$ cat src/rtl/multdiv_pkg.sv
// rtl/multdiv_pkg.sv - shared widths, FSM states and radix-4 Booth select encoding for the multiplier
package multdiv_pkg;

    localparam int MULT_WIDTH = 32;
    localparam int MULT_ITERS = 16;
    localparam int CNT_WIDTH  = 6;
    localparam int ACC_WIDTH  = MULT_WIDTH + 2;
    localparam int PROD_WIDTH = ACC_WIDTH + MULT_WIDTH + 1;

    typedef enum logic [1:0] {
        IDLE,
        RUN,
        DONE
    } mult_state_e;

    typedef enum logic [2:0] {
        BOOTH_ZERO,
        BOOTH_POS1,
        BOOTH_POS2,
        BOOTH_NEG1,
        BOOTH_NEG2
    } booth_sel_e;

    function automatic booth_sel_e booth_select(input logic [2:0] bits);
        case (bits)
            3'b001, 3'b010: return BOOTH_POS1;
            3'b011:         return BOOTH_POS2;
            3'b100:         return BOOTH_NEG2;
            3'b101, 3'b110: return BOOTH_NEG1;
            default:        return BOOTH_ZERO;
        endcase
    endfunction

endpackage

$ cat src/rtl/booth_recode.sv
// rtl/booth_recode.sv - radix-4 Booth digit decode into negate/double/zero controls
import multdiv_pkg::*;

module booth_recode (
    input  logic [2:0] bits,
    output logic       neg,
    output logic       dbl,
    output logic       zero
);

    booth_sel_e sel;

    always_comb begin
        sel  = booth_select(bits);
        neg  = 1'b0;
        dbl  = 1'b0;
        zero = 1'b0;
        case (sel)
            BOOTH_POS1: ;
            BOOTH_POS2: dbl = 1'b1;
            BOOTH_NEG1: neg = 1'b1;
            BOOTH_NEG2: begin
                neg = 1'b1;
                dbl = 1'b1;
            end
            default:    zero = 1'b1;
        endcase
    end

endmodule

$ cat src/rtl/multiplier_booth.sv
// rtl/multiplier_booth.sv - 16-cycle radix-4 Booth signed multiplier; MULT_EXCEPTION_EN enables overflow flag
import multdiv_pkg::*;

module multiplier_booth (
    input  logic                  clock,
    input  logic                  reset,
    input  logic [MULT_WIDTH-1:0] data_operandA,
    input  logic [MULT_WIDTH-1:0] data_operandB,
    input  logic                  ctrl_MULT,
    output logic [MULT_WIDTH-1:0] data_result,
    output logic                  data_exception,
    output logic                  data_resultRDY,
    output logic [CNT_WIDTH-1:0]  counter
);

    mult_state_e state, next_state;

    logic [MULT_WIDTH-1:0]        a_reg;
    logic [PROD_WIDTH-1:0]        prod;
    logic                         neg, dbl, zero;
    logic signed [ACC_WIDTH-1:0]  a_ext, a_mag, addend, upper_sum;
    logic signed [PROD_WIDTH-1:0] sum_prod, next_prod;
    logic                         last_step;

    booth_recode u_booth_recode (
        .bits (prod[2:0]),
        .neg  (neg),
        .dbl  (dbl),
        .zero (zero)
    );

    // Two guard bits let +/-2A of the most negative operand fit without wrapping.
    always_comb begin
        a_ext     = {{2{a_reg[MULT_WIDTH-1]}}, a_reg};
        a_mag     = dbl ? (a_ext <<< 1) : a_ext;
        addend    = zero ? '0 : (neg ? -a_mag : a_mag);
        upper_sum = prod[PROD_WIDTH-1 -: ACC_WIDTH] + addend;
        sum_prod  = {upper_sum, prod[MULT_WIDTH:0]};
        next_prod = sum_prod >>> 2;
    end

    assign last_step = (counter == CNT_WIDTH'(MULT_ITERS - 1));

    always_ff @(posedge clock or posedge reset) begin
        if (reset) state <= IDLE;
        else       state <= next_state;
    end

    always_comb begin
        next_state = state;
        case (state)
            IDLE:    if (ctrl_MULT) next_state = RUN;
            RUN:     if (ctrl_MULT) next_state = RUN;
                     else if (last_step) next_state = DONE;
            DONE:    next_state = ctrl_MULT ? RUN : IDLE;
            default: next_state = IDLE;
        endcase
    end

    // Final product sits in prod[64:1]; the low half is captured on the step that completes it.
    always_ff @(posedge clock or posedge reset) begin
        if (reset) begin
            a_reg       <= '0;
            prod        <= '0;
            counter     <= '0;
            data_result <= '0;
        end else if (ctrl_MULT) begin
            a_reg   <= data_operandA;
            prod    <= {{ACC_WIDTH{1'b0}}, data_operandB, 1'b0};
            counter <= '0;
        end else if (state == RUN) begin
            prod    <= next_prod;
            counter <= counter + 1'b1;
            if (last_step) data_result <= next_prod[MULT_WIDTH:1];
        end
    end

`ifdef MULT_EXCEPTION_EN
    logic exc_reg;

    always_ff @(posedge clock or posedge reset) begin
        if (reset) begin
            exc_reg <= 1'b0;
        end else if (!ctrl_MULT && state == RUN && last_step) begin
            exc_reg <= (next_prod[2*MULT_WIDTH:MULT_WIDTH+1] != {MULT_WIDTH{next_prod[MULT_WIDTH]}});
        end
    end

    assign data_exception = exc_reg;
`else
    assign data_exception = 1'b0;
`endif

    assign data_resultRDY = (state == DONE);

endmodule

$ cat config.mk
export PLATFORM = asap7
export DESIGN_NAME = multiplier_booth
export DESIGN_NICKNAME = d
export VERILOG_FILES = /design/src/rtl/multdiv_pkg.sv /design/src/rtl/booth_recode.sv /design/src/rtl/multiplier_booth.sv
export SDC_FILE = /design/constraint.sdc
export NUM_CORES = 1
export LEC_CHECK = 0
export ABC_AREA = 1
export ABC_CLOCK_PERIOD_IN_PS = 674
export BUFFER_PORTS_ARGS = -buffer_cell BUFx2_ASAP7_75t_R
export CORE_MARGIN = 1
export CORE_UTILIZATION = 61
export CORNER = TC
export DETAILED_ROUTE_END_ITERATION = 10
export PLACE_DENSITY = 0.92
export SYNTH_ARGS = -nofsm -noshare
export SYNTH_HDL_FRONTEND = slang
export SYNTH_HIERARCHICAL = 1
export SYNTH_MINIMUM_KEEP_SIZE = 0
export SYNTH_SLANG_ARGS = --single-unit
$ cat constraint.sdc
# times in ps, capacitances in fF
create_clock -name clock -period 674 [get_ports clock]
set_input_delay 134.8 -clock clock [delete_from_list [all_inputs] [get_ports clock]]
set_output_delay 134.8 -clock clock [all_outputs]
set_load 2 [all_outputs]
# == Word level (Yosys, flattened, before mapping) ==
# Index checks and enable logic that the tools add are counted.
# op_classes
n_addsub,3
n_reduce_logical,9
n_bitwise,1
mux,15
eq_ne,15
# op_table
cell,count
$mux 67,2
$mux 34,2
$add 34x34->34,1
$neg 34->34,1
$mux 32,1
$eq 3x2->1 const B,4
$eq 3x3->1 const B,4
$mux 6,2
$pmux 3 s4,1
$reduce_or 2->1,4
$add 6x1->6 const B,1
$eq 3x1->1 const B,2
$eq 6x4->1 const B,1
$mux 2,3
$pmux 2 s3,1
$reduce_or 4->1,1
$mux 1,3
$ne 3x3->1 const B,1
$reduce_and 3->1,1
$eq 2x1->1 const B,1
$eq 2x2->1 const B,1
$logic_not 2->1,1
$ne 2x2->1 const B,1
$reduce_and 2->1,1
other kinds (2),2
# totals
regBits,139
out_inout_bits,40
elab_cells,48

# == Longest topological paths before layout ==
# Gate-level depths: netlist of run 1.
# depth
word_depth,13
ltp_mapped,27
depth_no_buf,26

# == Cells and area by module ==
# The synthesis of run 1 kept the hierarchy.
# by_module_without_submodules
module,n_inst,seq_area_each_um2,area_per_inst_um2,cells_each
multiplier_booth,1,51.934,168.472,1403
booth_recode,1,0.000,0.860,9

# == Least setup slack after synthesis of run 1 ==
# Ideal clock, no wire load.
# synth_timing
path_kind,register to register
from,reg prod[2]
to,reg prod[59]
setup_slack_ps,102.7
required_time_ps,648.8
arrival_time_ps,546.1
setup_ps,25.2
stages_incl_launch_ff,24
cell_sequence,DFFASRHQNx1 INVx1 INVx3 AOI21x1 NOR2x1 BUFx12f OAI21x1 AOI21x1 NAND2x2 NOR2x1 NAND2x1 NAND2x2 NAND2x1 AND2x2 NOR2x2 XOR2x2 NOR2x1 AND2x2 NAND2x1 NOR2x1 AND2x2 OAI21x1 NAND2x1 OAI21x1
# synth_between
elab_chain_len,13
elab_cells_between_ends,25
cone_classes,2 x add/sub; 10 x eq/ne; 8 x mux; 5 x reduce/logical
# synth_lines
element,line_no,text
from (decl),multiplier_booth.sv:19,logic [PROD_WIDTH-1:0] prod;
from (signal assigned),multiplier_booth.sv:69,"prod <= {{ACC_WIDTH{1'b0}}, data_operandB, 1'b0};"
from (signal assigned),multiplier_booth.sv:72,prod <= next_prod;
"$eq 3x3->1, or another cell as far along",multdiv_pkg.sv:25,case (bits)
$reduce_or 2->1,multdiv_pkg.sv:25,
$pmux 3 s4 (*),multdiv_pkg.sv:25,
$eq 3x2->1 or $eq 3x3->1 (tied branches),booth_recode.sv:18,case (sel)
$reduce_or 2->1 (no line) (*),-,
$mux 1 (*),booth_recode.sv:18,
named net dbl,multiplier_booth.sv:20,"logic neg, dbl, zero;"
$mux 32 (*),multiplier_booth.sv:35,a_mag = dbl ? (a_ext <<< 1) : a_ext;
$neg 34->34,multiplier_booth.sv:36,addend = zero ? '0 : (neg ? -a_mag : a_mag);
$mux 34 (*) (2 in a row),multiplier_booth.sv:36,
$add 34x34->34 (*),multiplier_booth.sv:37,upper_sum = prod[PROD_WIDTH-1 -: ACC_WIDTH] + addend;
$mux 67 (*),multiplier_booth.sv:71,end else if (state == RUN) begin
$mux 67 (*),multiplier_booth.sv:67,end else if (ctrl_MULT) begin
# Mark *: on every way through the listed nets, which the timed path passes. The rest lies on a longest branch. The select of a mux whose other input is x is not followed.
# A chain may end at the register's enable or synchronous reset.

# == Worst setup path in the final report of run 1 ==
# layout_timing
from,reg prod[2]
to,reg prod[60]
# The elaborated chain is that of the path after synthesis.

==> impl_metrics.env, run 1 <==
export IMPL_max_freq_mhz=1540
export IMPL_worst_path_max_fanout=30
export IMPL_synth_comb_area_leader="simple AND/OR/NAND/NOR gates"
export IMPL_tritoncts="done"
export IMPL_avgRoutedWirePerCell_um=2.02
export IMPL_drt_iter0_markers=352
export IMPL_hp_start="prod[39]$_DFFE_PP0P_"
export IMPL_cts_clk_slew_worst_paths_ps=19
export IMPL_portBuffers=105
export IMPL_p_leak_nw=129
export IMPL_pre_cts_slack_ps=-5.64
export IMPL_viasPerCell=7.28
export IMPL_fp_dieH_um=18.7
export IMPL_dp_hpwl_um=2670
export IMPL_overflow=0
export IMPL_r2r_end="prod[60]$_DFFE_PP0P_"
export IMPL_synthDistinctLibCells=42
export IMPL_synthSimpleGateAreaFrac=0.312
export IMPL_fp_coreArea_um2=274
export IMPL_grt_m3_usage=0.286
export IMPL_die_area_um2=348
export IMPL_setup_viol=0
export IMPL_grt_pass1_vias=12200
export IMPL_finClkSkew_ps=7.79
export IMPL_hold_violations=0
export IMPL_synth_top_cell_area_share=0.307
export IMPL_power_density_nw_per_um2=5230
export IMPL_worst_pin_slew_ps=202
export IMPL_clock_latency_ps=89
export IMPL_yosysWarnings=33
export IMPL_worst_setup_path_end_kind="flop"
export IMPL_ir_worst_vdd_v=0.00266
export IMPL_synth_common_cells="INVx1 (248), NOR2x1 (206), NAND2x1 (167), DFFASRHQNx1 (137), OAI21x1 (117)"
export IMPL_grtUsageTotal=0.126
export IMPL_drc_errors=0
export IMPL_rsz0062_at_grt="false"
export IMPL_grt_m4_usage=0.0263
export IMPL_rows=61
export IMPL_syn_area_per_cell_um2=0.120
export IMPL_use_m2=0.265
export IMPL_arrival_ps=718
export IMPL_gp_congestion=0.576
export IMPL_ioPinCount=107
export IMPL_largest_reg_flops=65
export IMPL_post_place_cells=1734
export IMPL_yosysMostFrequentCell="INVx1"
export IMPL_worst_slack_ps=23.5
export IMPL_clock_sinks=137
export IMPL_timing_reg2reg_setup_slack_ps=23
export IMPL_holdCritPathClass="reg2reg"
export IMPL_fin_crit_sh=0.965
export IMPL_synth_seq_cells=137
export IMPL_synth_area_um2=169
export IMPL_synthFlopType="DFFASRHQNx1"
export IMPL_die_w_um=18.7
export IMPL_final_nets=1703
export IMPL_fin_cells=1770
export IMPL_dr_total_vias=12900
export IMPL_grt_busiest_layer="M3"
export IMPL_area_growth_pct=11.9
export IMPL_synthXorXnorAreaFrac=0.00852
export IMPL_worstPathRequired_ps=742
export IMPL_postRouteAntennaNets=0
export IMPL_yosysSeqAreaShare=0.307
export IMPL_syn_inst=1412
export IMPL_yosysTopAreaCell="DFFASRHQNx1"
export IMPL_grt_pass1_wl_um=5730
export IMPL_whs_ps=57.4
export IMPL_synth_compound_area_frac=0.276
export IMPL_start_util=0.618
export IMPL_clock_path_buffers=2
export IMPL_start_kind="flop"
export IMPL_maxCapViolCount=0
export IMPL_cts_root_buffer="BUFx4"
export IMPL_wl_um=3570
export IMPL_crit_start="prod[2]$_DFFE_PP0P_"
export IMPL_crit_type="reg2reg"
export IMPL_synth_adder_area_share=0.00121
export IMPL_worstHoldEndpoint="prod[39]$_DFFE_PP0P_"
export IMPL_htreeDepth=4
export IMPL_maxSlewViolCount=0
export IMPL_synth_area_leaders="DFFASRHQNx1 (31%), NOR2x1 (11%), NAND2x1 (8.6%), OAI21x1 (8.1%), AOI21x1 (6.7%)"
export IMPL_numCtsBuffers=17
export IMPL_num_antenna_cells=0
export IMPL_drive_gt1_frac=0.175
export IMPL_ys_async_sr_fraction=1.00
export IMPL_worst_slew_margin_rel=0.370
export IMPL_min_path_cells=1
export IMPL_drt_pass1_iterations=4
export IMPL_outcome="complete, no violations"
export IMPL_r2r_cells=24
export IMPL_cts_hold_buffers_added=0
export IMPL_fin_crit_ps=651
export IMPL_grt_max_degree=72
export IMPL_r2r_start="prod[2]$_DFFE_PP0P_"
worst max-delay path, cell delays in order (launching register included):
cell and delay (ps):
DFFASRHQNx1 58, INVx1 32, INVx3 15, AOI21x1 20, NOR2x2 25, BUFx12 41
NOR2x1 25, NOR2x1 30, NAND2x1 20, NOR2x1 19, INVx2 17, NOR2x2 25
NAND2x2 27, OAI21x1 20, NAND2x1 28, NAND3x1 21, NAND2x1 28, NOR2x1 32
NAND2x2 25, INVx1 13, NAND2x1 21, NOR3x1 27, NOR2x1 17, OAI21x1 12
OAI21x1 14
what timing repair did:
item | 4_1_cts | 5_1_grt
endpoints found under the setup margin | 8 | 10
pin swaps | 0 | 2
setup buffers | 0 | 3
gates resized for setup | 2 | 5
gates cloned | 1 | 0
stage by stage:
stage	power (mW)	cell area (µm²)	util	setup TNS, ps
2_1_floorplan	0.698	175	-	0
3_3_place_gp	0.737	183	0.668	0
3_5_place_dp	0.745	183	0.668	-7.34
4_1_cts	0.982	189	0.689	0
5_1_grt	1.02	189	0.692	0
6_report	0.990	189	0.692	0
cell families (layout without fill, tap and decap cells):
group / Yosys count / in the layout
AND/OR/NAND/NOR: 540 / 540
AO/OA/AOI/OAI: 416 / 416
buffers and inverters: 307 / 407
flip-flops: 137 / 137
XOR/XNOR: 9 / 9
other: 2 / 138
adder cells (fa/ha/maj): 1 / 1
final cells by class:
cell class | instances | area, µm²
multi-input combinational | 966 | 102
inverter | 255 | 11.4
fill | 1311 | 84.5
clock buffer | 19 | 3.65
tie | 138 | 6.04
tap | 122 | 3.56
sequential | 137 | 51.9
clock inverter | 13 | 1.97
timing repair buffer | 120 | 9.32
cell usage in the layout (no fill, tap or decap), types with 18 or more instances in the layout:
cell type    Yosys  routed
AO32x1          30      30
OAI21x1        117     117
OA21x2          19      19
BUFx2           39     105
NAND2x1        167     166
AOI21x1         97      97
AND2x2          48      48
AND3x1          18      18
TIEHIx1          1     137
INVx1          248     247
NOR3x1          20      20
DFFASRHQNx1    137     137
AO21x1         112     112
NAND3x1         32      32
NOR2x1         206     201
how the worst max path moves through the flow:
stage	endpoint	depth (start not counted)	slack, ps
2_1_floorplan	prod[59]$_DFFE_PP0P_	23	103
3_3_place_gp	prod[60]$_DFFE_PP0P_	24	20
3_5_place_dp	prod[60]$_DFFE_PP0P_	24	-6
4_1_cts	prod[59]$_DFFE_PP0P_	24	12
5_1_grt	prod[61]$_DFFE_PP0P_	23	2
6_report	prod[60]$_DFFE_PP0P_	24	23
metal layers:
metal,routed length [µm],up-vias
M5,134,0
M1,-,4856
M4,375,122
M2,1100,7035
M3,1960,864
M6,0,0
M7,0,-
power breakdown:
group          switching [mW]  internal [mW]
logic                   0.329          0.165
registers              0.0273          0.231
clock network           0.115          0.123
total                   0.472          0.519
(Power assumes the default switching activity.)
==> run 2, diff against run 1 <==
ABC_CLOCK_PERIOD_IN_PS = 623   (was 674)
clock period = 623 ps   (was 674 ps; I/O delays follow)
==> impl_metrics.env, run 2 (same netlist as run 1, synthesis figures left out) <==
export IMPL_htreeDepth=4
export IMPL_rows=61
export IMPL_r2r_start="prod[1]$_DFFE_PP0P_"
export IMPL_grt_max_degree=92
export IMPL_setup_viol=0
export IMPL_start_util=0.618
export IMPL_drive_gt1_frac=0.205
export IMPL_drt_pass1_iterations=4
export IMPL_fin_crit_sh=0.979
export IMPL_maxSlewViolCount=0
export IMPL_die_w_um=18.7
export IMPL_maxCapViolCount=0
export IMPL_fp_coreArea_um2=274
export IMPL_worst_path_max_fanout=6
export IMPL_start_kind="flop"
export IMPL_use_m2=0.262
export IMPL_power_density_nw_per_um2=5670
export IMPL_grtUsageTotal=0.123
export IMPL_ir_worst_vdd_v=0.00260
export IMPL_path_cells="INVx2, INVx1, AOI21x1, NOR2x1, BUFx6f, BUFx6f, NAND2x1, AOI21x1, NAND2x2, NOR2x2, NAND2x2, NAND2x2, NAND2x1, AND2x2, NOR2x2, XOR2x2, NOR2x1, AND2x2, NAND2x1, NOR2x1, AND2x2, OAI21x1, NAND2x1, OAI21x1"
export IMPL_m3_length_um=1990
export IMPL_postRouteAntennaNets=0
export IMPL_finClkSkew_ps=7.26
export IMPL_worst_setup_path_end_kind="flop"
export IMPL_viasPerCell=7.13
export IMPL_mostFrequentLayoutCell="INVx1"
export IMPL_whs_ps=56.8
export IMPL_tns_ps=0
export IMPL_cts_root_buffer="BUFx4"
export IMPL_grt_pass1_vias=12100
export IMPL_grt_m3_usage=0.278
export IMPL_worstPathRequired_ps=689
export IMPL_holdCritPathClass="in2reg"
export IMPL_fp_dieH_um=18.7
export IMPL_grt_m4_usage=0.0210
export IMPL_cpMostUsedCell="NAND2x1"
export IMPL_cts_clk_slew_worst_paths_ps=17
export IMPL_largest_reg_flops=65
export IMPL_numCtsBuffers=17
export IMPL_grt_busiest_layer="M3"
export IMPL_clock_sinks=137
export IMPL_ioPinCount=107
export IMPL_drt_iter0_markers=271
export IMPL_final_nets=1741
export IMPL_gp_congestion=0.597
export IMPL_slowest_stage="DFFASRHQNx1"
export IMPL_worst_pin_slew_ps=275
export IMPL_fin_util=0.709
export IMPL_crit_type="reg2reg"
export IMPL_dr_total_vias=12900
export IMPL_clock_path_buffers=2
export IMPL_hp_start="data_operandB[31]"
export IMPL_num_antenna_cells=0
export IMPL_worst_slew_margin_rel=0.140
export IMPL_worst_slack_ps=12.8
export IMPL_grt_pass1_wl_um=5600
export IMPL_portBuffers=105
export IMPL_cp_slowest_stage_delay_ps=61
export IMPL_avgRoutedWirePerCell_um=1.99
export IMPL_arrival_ps=676
export IMPL_die_area_um2=348
export IMPL_drc_errors=0
export IMPL_area_growth_pct=14.8
export IMPL_post_place_cells=1748
export IMPL_fin_crit_ps=610
export IMPL_pre_cts_slack_ps=0.0354
export IMPL_mostFrequentLayoutCells="INVx1 (242), NOR2x1 (197), NAND2x1 (156)"
export IMPL_p_leak_nw=136
export IMPL_tritoncts="done"
export IMPL_clock_latency_ps=87
export IMPL_m4_length_um=355
export IMPL_dp_hpwl_um=2680
export IMPL_wl_m2_um=1110
export IMPL_overflow=0
export IMPL_wl_um=3600
export IMPL_outcome="complete, no violations"
export IMPL_fin_cells=1808
export IMPL_hold_violations=0
export IMPL_max_freq_mhz=1640
export IMPL_crit_start="prod[1]$_DFFE_PP0P_"
==> run 2: cell count changes in the layout (fill, tap and decap cells not counted), moves of 2 or more <==
cell and change:
BUFx12f +4, INVx1 -5, BUFx8 +2, NAND2x1 -10
NAND2x2 +10, NOR2x2 +4, NOR2x1 -4, BUFx3 +35
INVx2 +5
==> run 2: what timing repair did <==
| item | in CTS | in global routing |
|---|---|---|
| setup endpoints to repair | 3 | 17 |
| resized for setup | 1 | 35 |
| hold buffers | 0 | 0 |
| setup buffers | 0 | 28 |
| pin swaps | 0 | 51 |
==> run 2: worst max-delay path: cells and delay by family, from the launching register on <==
family / cells / cell delay (ps)
AND/OR/NAND/NOR: 15 / 317
flip-flops: 1 / 61
buffers and inverters: 4 / 83
XOR/XNOR: 1 / 45
AO/OA/AOI/OAI: 4 / 74
==> run 2: path summary, 6_finish.rpt <==
kind,cells after the start,slack [ps],end
worst max-delay path,24,13,prod[59]$_DFFE_PP0P_
worst min-delay path,2,57,prod[32]$_DFFE_PP0P_
worst max register to register,24,13,prod[59]$_DFFE_PP0P_
worst min register to register,1,57,prod[39]$_DFFE_PP0P_
max in group asynchronous,3,378,a_reg[25]$_DFFE_PP0P_
min in group asynchronous,2,62,counter[5]$_DFFE_PP0P_
==> run 2: per-layer routing <==
metal  vias up  part of all wire
M5           0             0.038
M2        6969              0.31
M3         841              0.55
M6           0                 0
M7           -                 0
M4         139             0.099
M1        4933                 -
==> run 2: power breakdown <==
group          total, mW  leakage [nW]  switching (mW)  internal (mW)
clock network      0.258          7.17           0.123          0.135
registers          0.280          24.3          0.0304          0.250
logic              0.564           105           0.367          0.197
total               1.10           136           0.521          0.582
==> run 2: through the flow <==
step           power [mW]  area [µm²]
3_5_place_dp        0.814         184
5_1_grt              1.14         194
6_report             1.10         194
4_1_cts              1.07         190
2_1_floorplan       0.755         175
3_3_place_gp        0.805         184
==> run 2: area by class of cell <==
type | instances | area (µm²)
Tap cell | 122 | 3.56
Sequential cell | 137 | 51.9
Fill cell | 1261 | 79.6
Tie cell | 138 | 6.04
Clock buffer | 19 | 3.72
Multi-Input combinational cell | 966 | 102
Timing Repair Buffer | 158 | 13.2
Inverter | 255 | 11.4
Clock inverter | 13 | 1.97
==> run 3, diff against run 2 <==
PLACE_DENSITY = 0.83   (was 0.92)
==> impl_metrics.env, run 3 (same netlist as run 1, synthesis figures left out) <==
export IMPL_outcome="complete, no violations"
export IMPL_grt_max_degree=94
export IMPL_grt_pass1_vias=11900
export IMPL_maxSlewViolCount=0
export IMPL_r2r_start="prod[1]$_DFFE_PP0P_"
export IMPL_final_area_um2=193
export IMPL_r2r_cells=22
export IMPL_hold_violations=0
export IMPL_grtUsageTotal=0.122
export IMPL_max_freq_mhz=1660
export IMPL_min_path_cells=2
export IMPL_crit_family="simple AND/OR/NAND/NOR gates"
export IMPL_worst_pin_slew_ps=236
export IMPL_tritoncts="done"
export IMPL_fin_crit_ps=603
export IMPL_mostFrequentLayoutCell="INVx1"
export IMPL_worst_setup_path_end_kind="flop"
export IMPL_worstPathRequired_ps=687
export IMPL_die_area_um2=348
export IMPL_crit_type="reg2reg"
export IMPL_timing_reg2reg_setup_slack_ps=20
export IMPL_cts_hold_buffers_added=0
export IMPL_placed_area_um2=185
export IMPL_nFillCells=1458
export IMPL_slowest_stage="DFFASRHQNx1"
export IMPL_drive_gt1_frac=0.191
export IMPL_numCtsBuffers=17
export IMPL_fp_coreArea_um2=274
export IMPL_overflow=0
export IMPL_arrival_ps=667
export IMPL_wl_um=3480
export IMPL_ir_worst_vdd_v=0.00272
export IMPL_worst_path_max_fanout=13
export IMPL_cts_clk_slew_worst_paths_ps=17
export IMPL_fp_dieH_um=18.7
export IMPL_die_w_um=18.7
export IMPL_rows=61
export IMPL_path_cells="INVx2, INVx1, AOI21x1, NOR2x2, BUFx6f, NAND2x1, AOI21x1, NAND2x2, NOR2x1, AND3x1, OAI21x1, NAND3x1, NAND2x1, NOR2x1, AOI21x1, OAI21x1, NAND2x1, NOR2x1, AND2x2, OAI21x1, NAND2x1, OAI21x1"
export IMPL_final_nets=1726
export IMPL_hp_start="data_operandB[30]"
export IMPL_dp_hpwl_um=2630
export IMPL_fin_crit_sh=0.968
export IMPL_start_kind="flop"
export IMPL_portBuffers=105
export IMPL_drc_errors=0
export IMPL_maxCapViolCount=0
export IMPL_ioPinCount=107
export IMPL_cp_num_buf_inv=3
export IMPL_holdCritPathClass="in2reg"
export IMPL_worstHoldEndpoint="prod[31]$_DFFE_PP0P_"
export IMPL_p_total_mw=1.09
export IMPL_finClkSkew_ps=6.19
export IMPL_setup_viol=0
export IMPL_num_antenna_cells=0
export IMPL_worst_slew_margin_rel=0.262
export IMPL_cts_root_buffer="BUFx4"
export IMPL_whs_ps=56.9
export IMPL_pre_cts_slack_ps=3.91
export IMPL_clock_sinks=137
export IMPL_area_growth_pct=13.7
export IMPL_mostFrequentLayoutCells="INVx1 (243), NOR2x1 (201), NAND2x1 (162)"
export IMPL_clock_latency_ps=86
export IMPL_largest_reg_flops=65
export IMPL_p_leak_nw=133
export IMPL_power_density_nw_per_um2=5660
export IMPL_drt_pass1_iterations=4
export IMPL_r2r_end="prod[59]$_DFFE_PP0P_"
export IMPL_postRouteAntennaNets=0
export IMPL_avgRoutedWirePerCell_um=1.94
export IMPL_htreeDepth=4
export IMPL_drt_iter0_markers=260
export IMPL_start_util=0.618
export IMPL_dr_total_vias=12500
export IMPL_clock_path_buffers=2
export IMPL_gp_congestion=0.589
export IMPL_cp_slowest_stage_delay_ps=60
export IMPL_worst_slack_ps=20.2
export IMPL_tns_ps=0
export IMPL_grt_pass1_wl_um=5580
export IMPL_viasPerCell=7.00
==> run 3: cell count changes in the layout (fill, tap and decap cells not counted), sizes merged <==
| cell | previous run | this run |
|---|---|---|
| CKINVDC | 3 | 4 |
| BUF | 177 | 161 |
==> run 3: final cells by class <==
type                    count  area (µm²)  share of cell area
flip-flops and latches    137        51.9               0.270
clock inverters            14        2.43              0.0126
inverters                 255        11.5              0.0595
multi-input cells         966         102               0.529
clock buffers              18        3.54              0.0184
repair buffers            143        11.7              0.0608
tie cells                 138        6.04              0.0314
well taps                 122        3.56              0.0185
==> run 3: how the worst max path moves through the flow <==
stage	startpoint	end	slack [ps]	depth (start not counted)
after floorplan	prod[2]$_DFFE_PP0P_	prod[59]$_DFFE_PP0P_	52	23
after global placement	prod[2]$_DFFE_PP0P_	prod[59]$_DFFE_PP0P_	17	23
after detailed placement	prod[0]$_DFFE_PP0P_	prod[59]$_DFFE_PP0P_	4	23
after CTS	prod[0]$_DFFE_PP0P_	prod[59]$_DFFE_PP0P_	-0.4	23
after global routing	prod[1]$_DFFE_PP0P_	prod[59]$_DFFE_PP0P_	-2	23
final	prod[1]$_DFFE_PP0P_	prod[59]$_DFFE_PP0P_	20	22
==> run 3: per-layer routing <==
layer | global-route usage | vias to the layer above | part of all wire | wire, µm
M2 | 0.268 | 6791 | 0.34 | 1180
M3 | 0.271 | 740 | 0.53 | 1850
M4 | 0.0247 | 107 | 0.092 | 321
M7 | 0 | - | 0 | 0
M5 | 0.0304 | 3 | 0.034 | 117
M6 | 0 | 0 | 0.0012 | 4
M1 | - | 4902 | - | -
==> run 3: through the flow <==
step | std cells | utilization
4_1_cts | 1782 | 0.696
3_5_place_dp | 1750 | 0.674
5_1_grt | 1793 | 0.703
6_report | 1793 | 0.703
3_3_place_gp | 1750 | 0.674
2_1_floorplan | 1548 | -
==> run 3: power by group <==
| group | switching [mW] | internal [mW] | total, mW |
|---|---|---|---|
| Combinational | 0.357 | 0.190 | 0.547 |
| Sequential | 0.0299 | 0.250 | 0.280 |
| Clock | 0.130 | 0.133 | 0.263 |
==> run 3: what timing repair did <==
item                                    4_1_cts  5_1_grt
setup buffers                                 0       10
pin swaps                                     0       19
resized for setup                             0       20
endpoints found under the setup margin        1       16
cloned                                        0        1
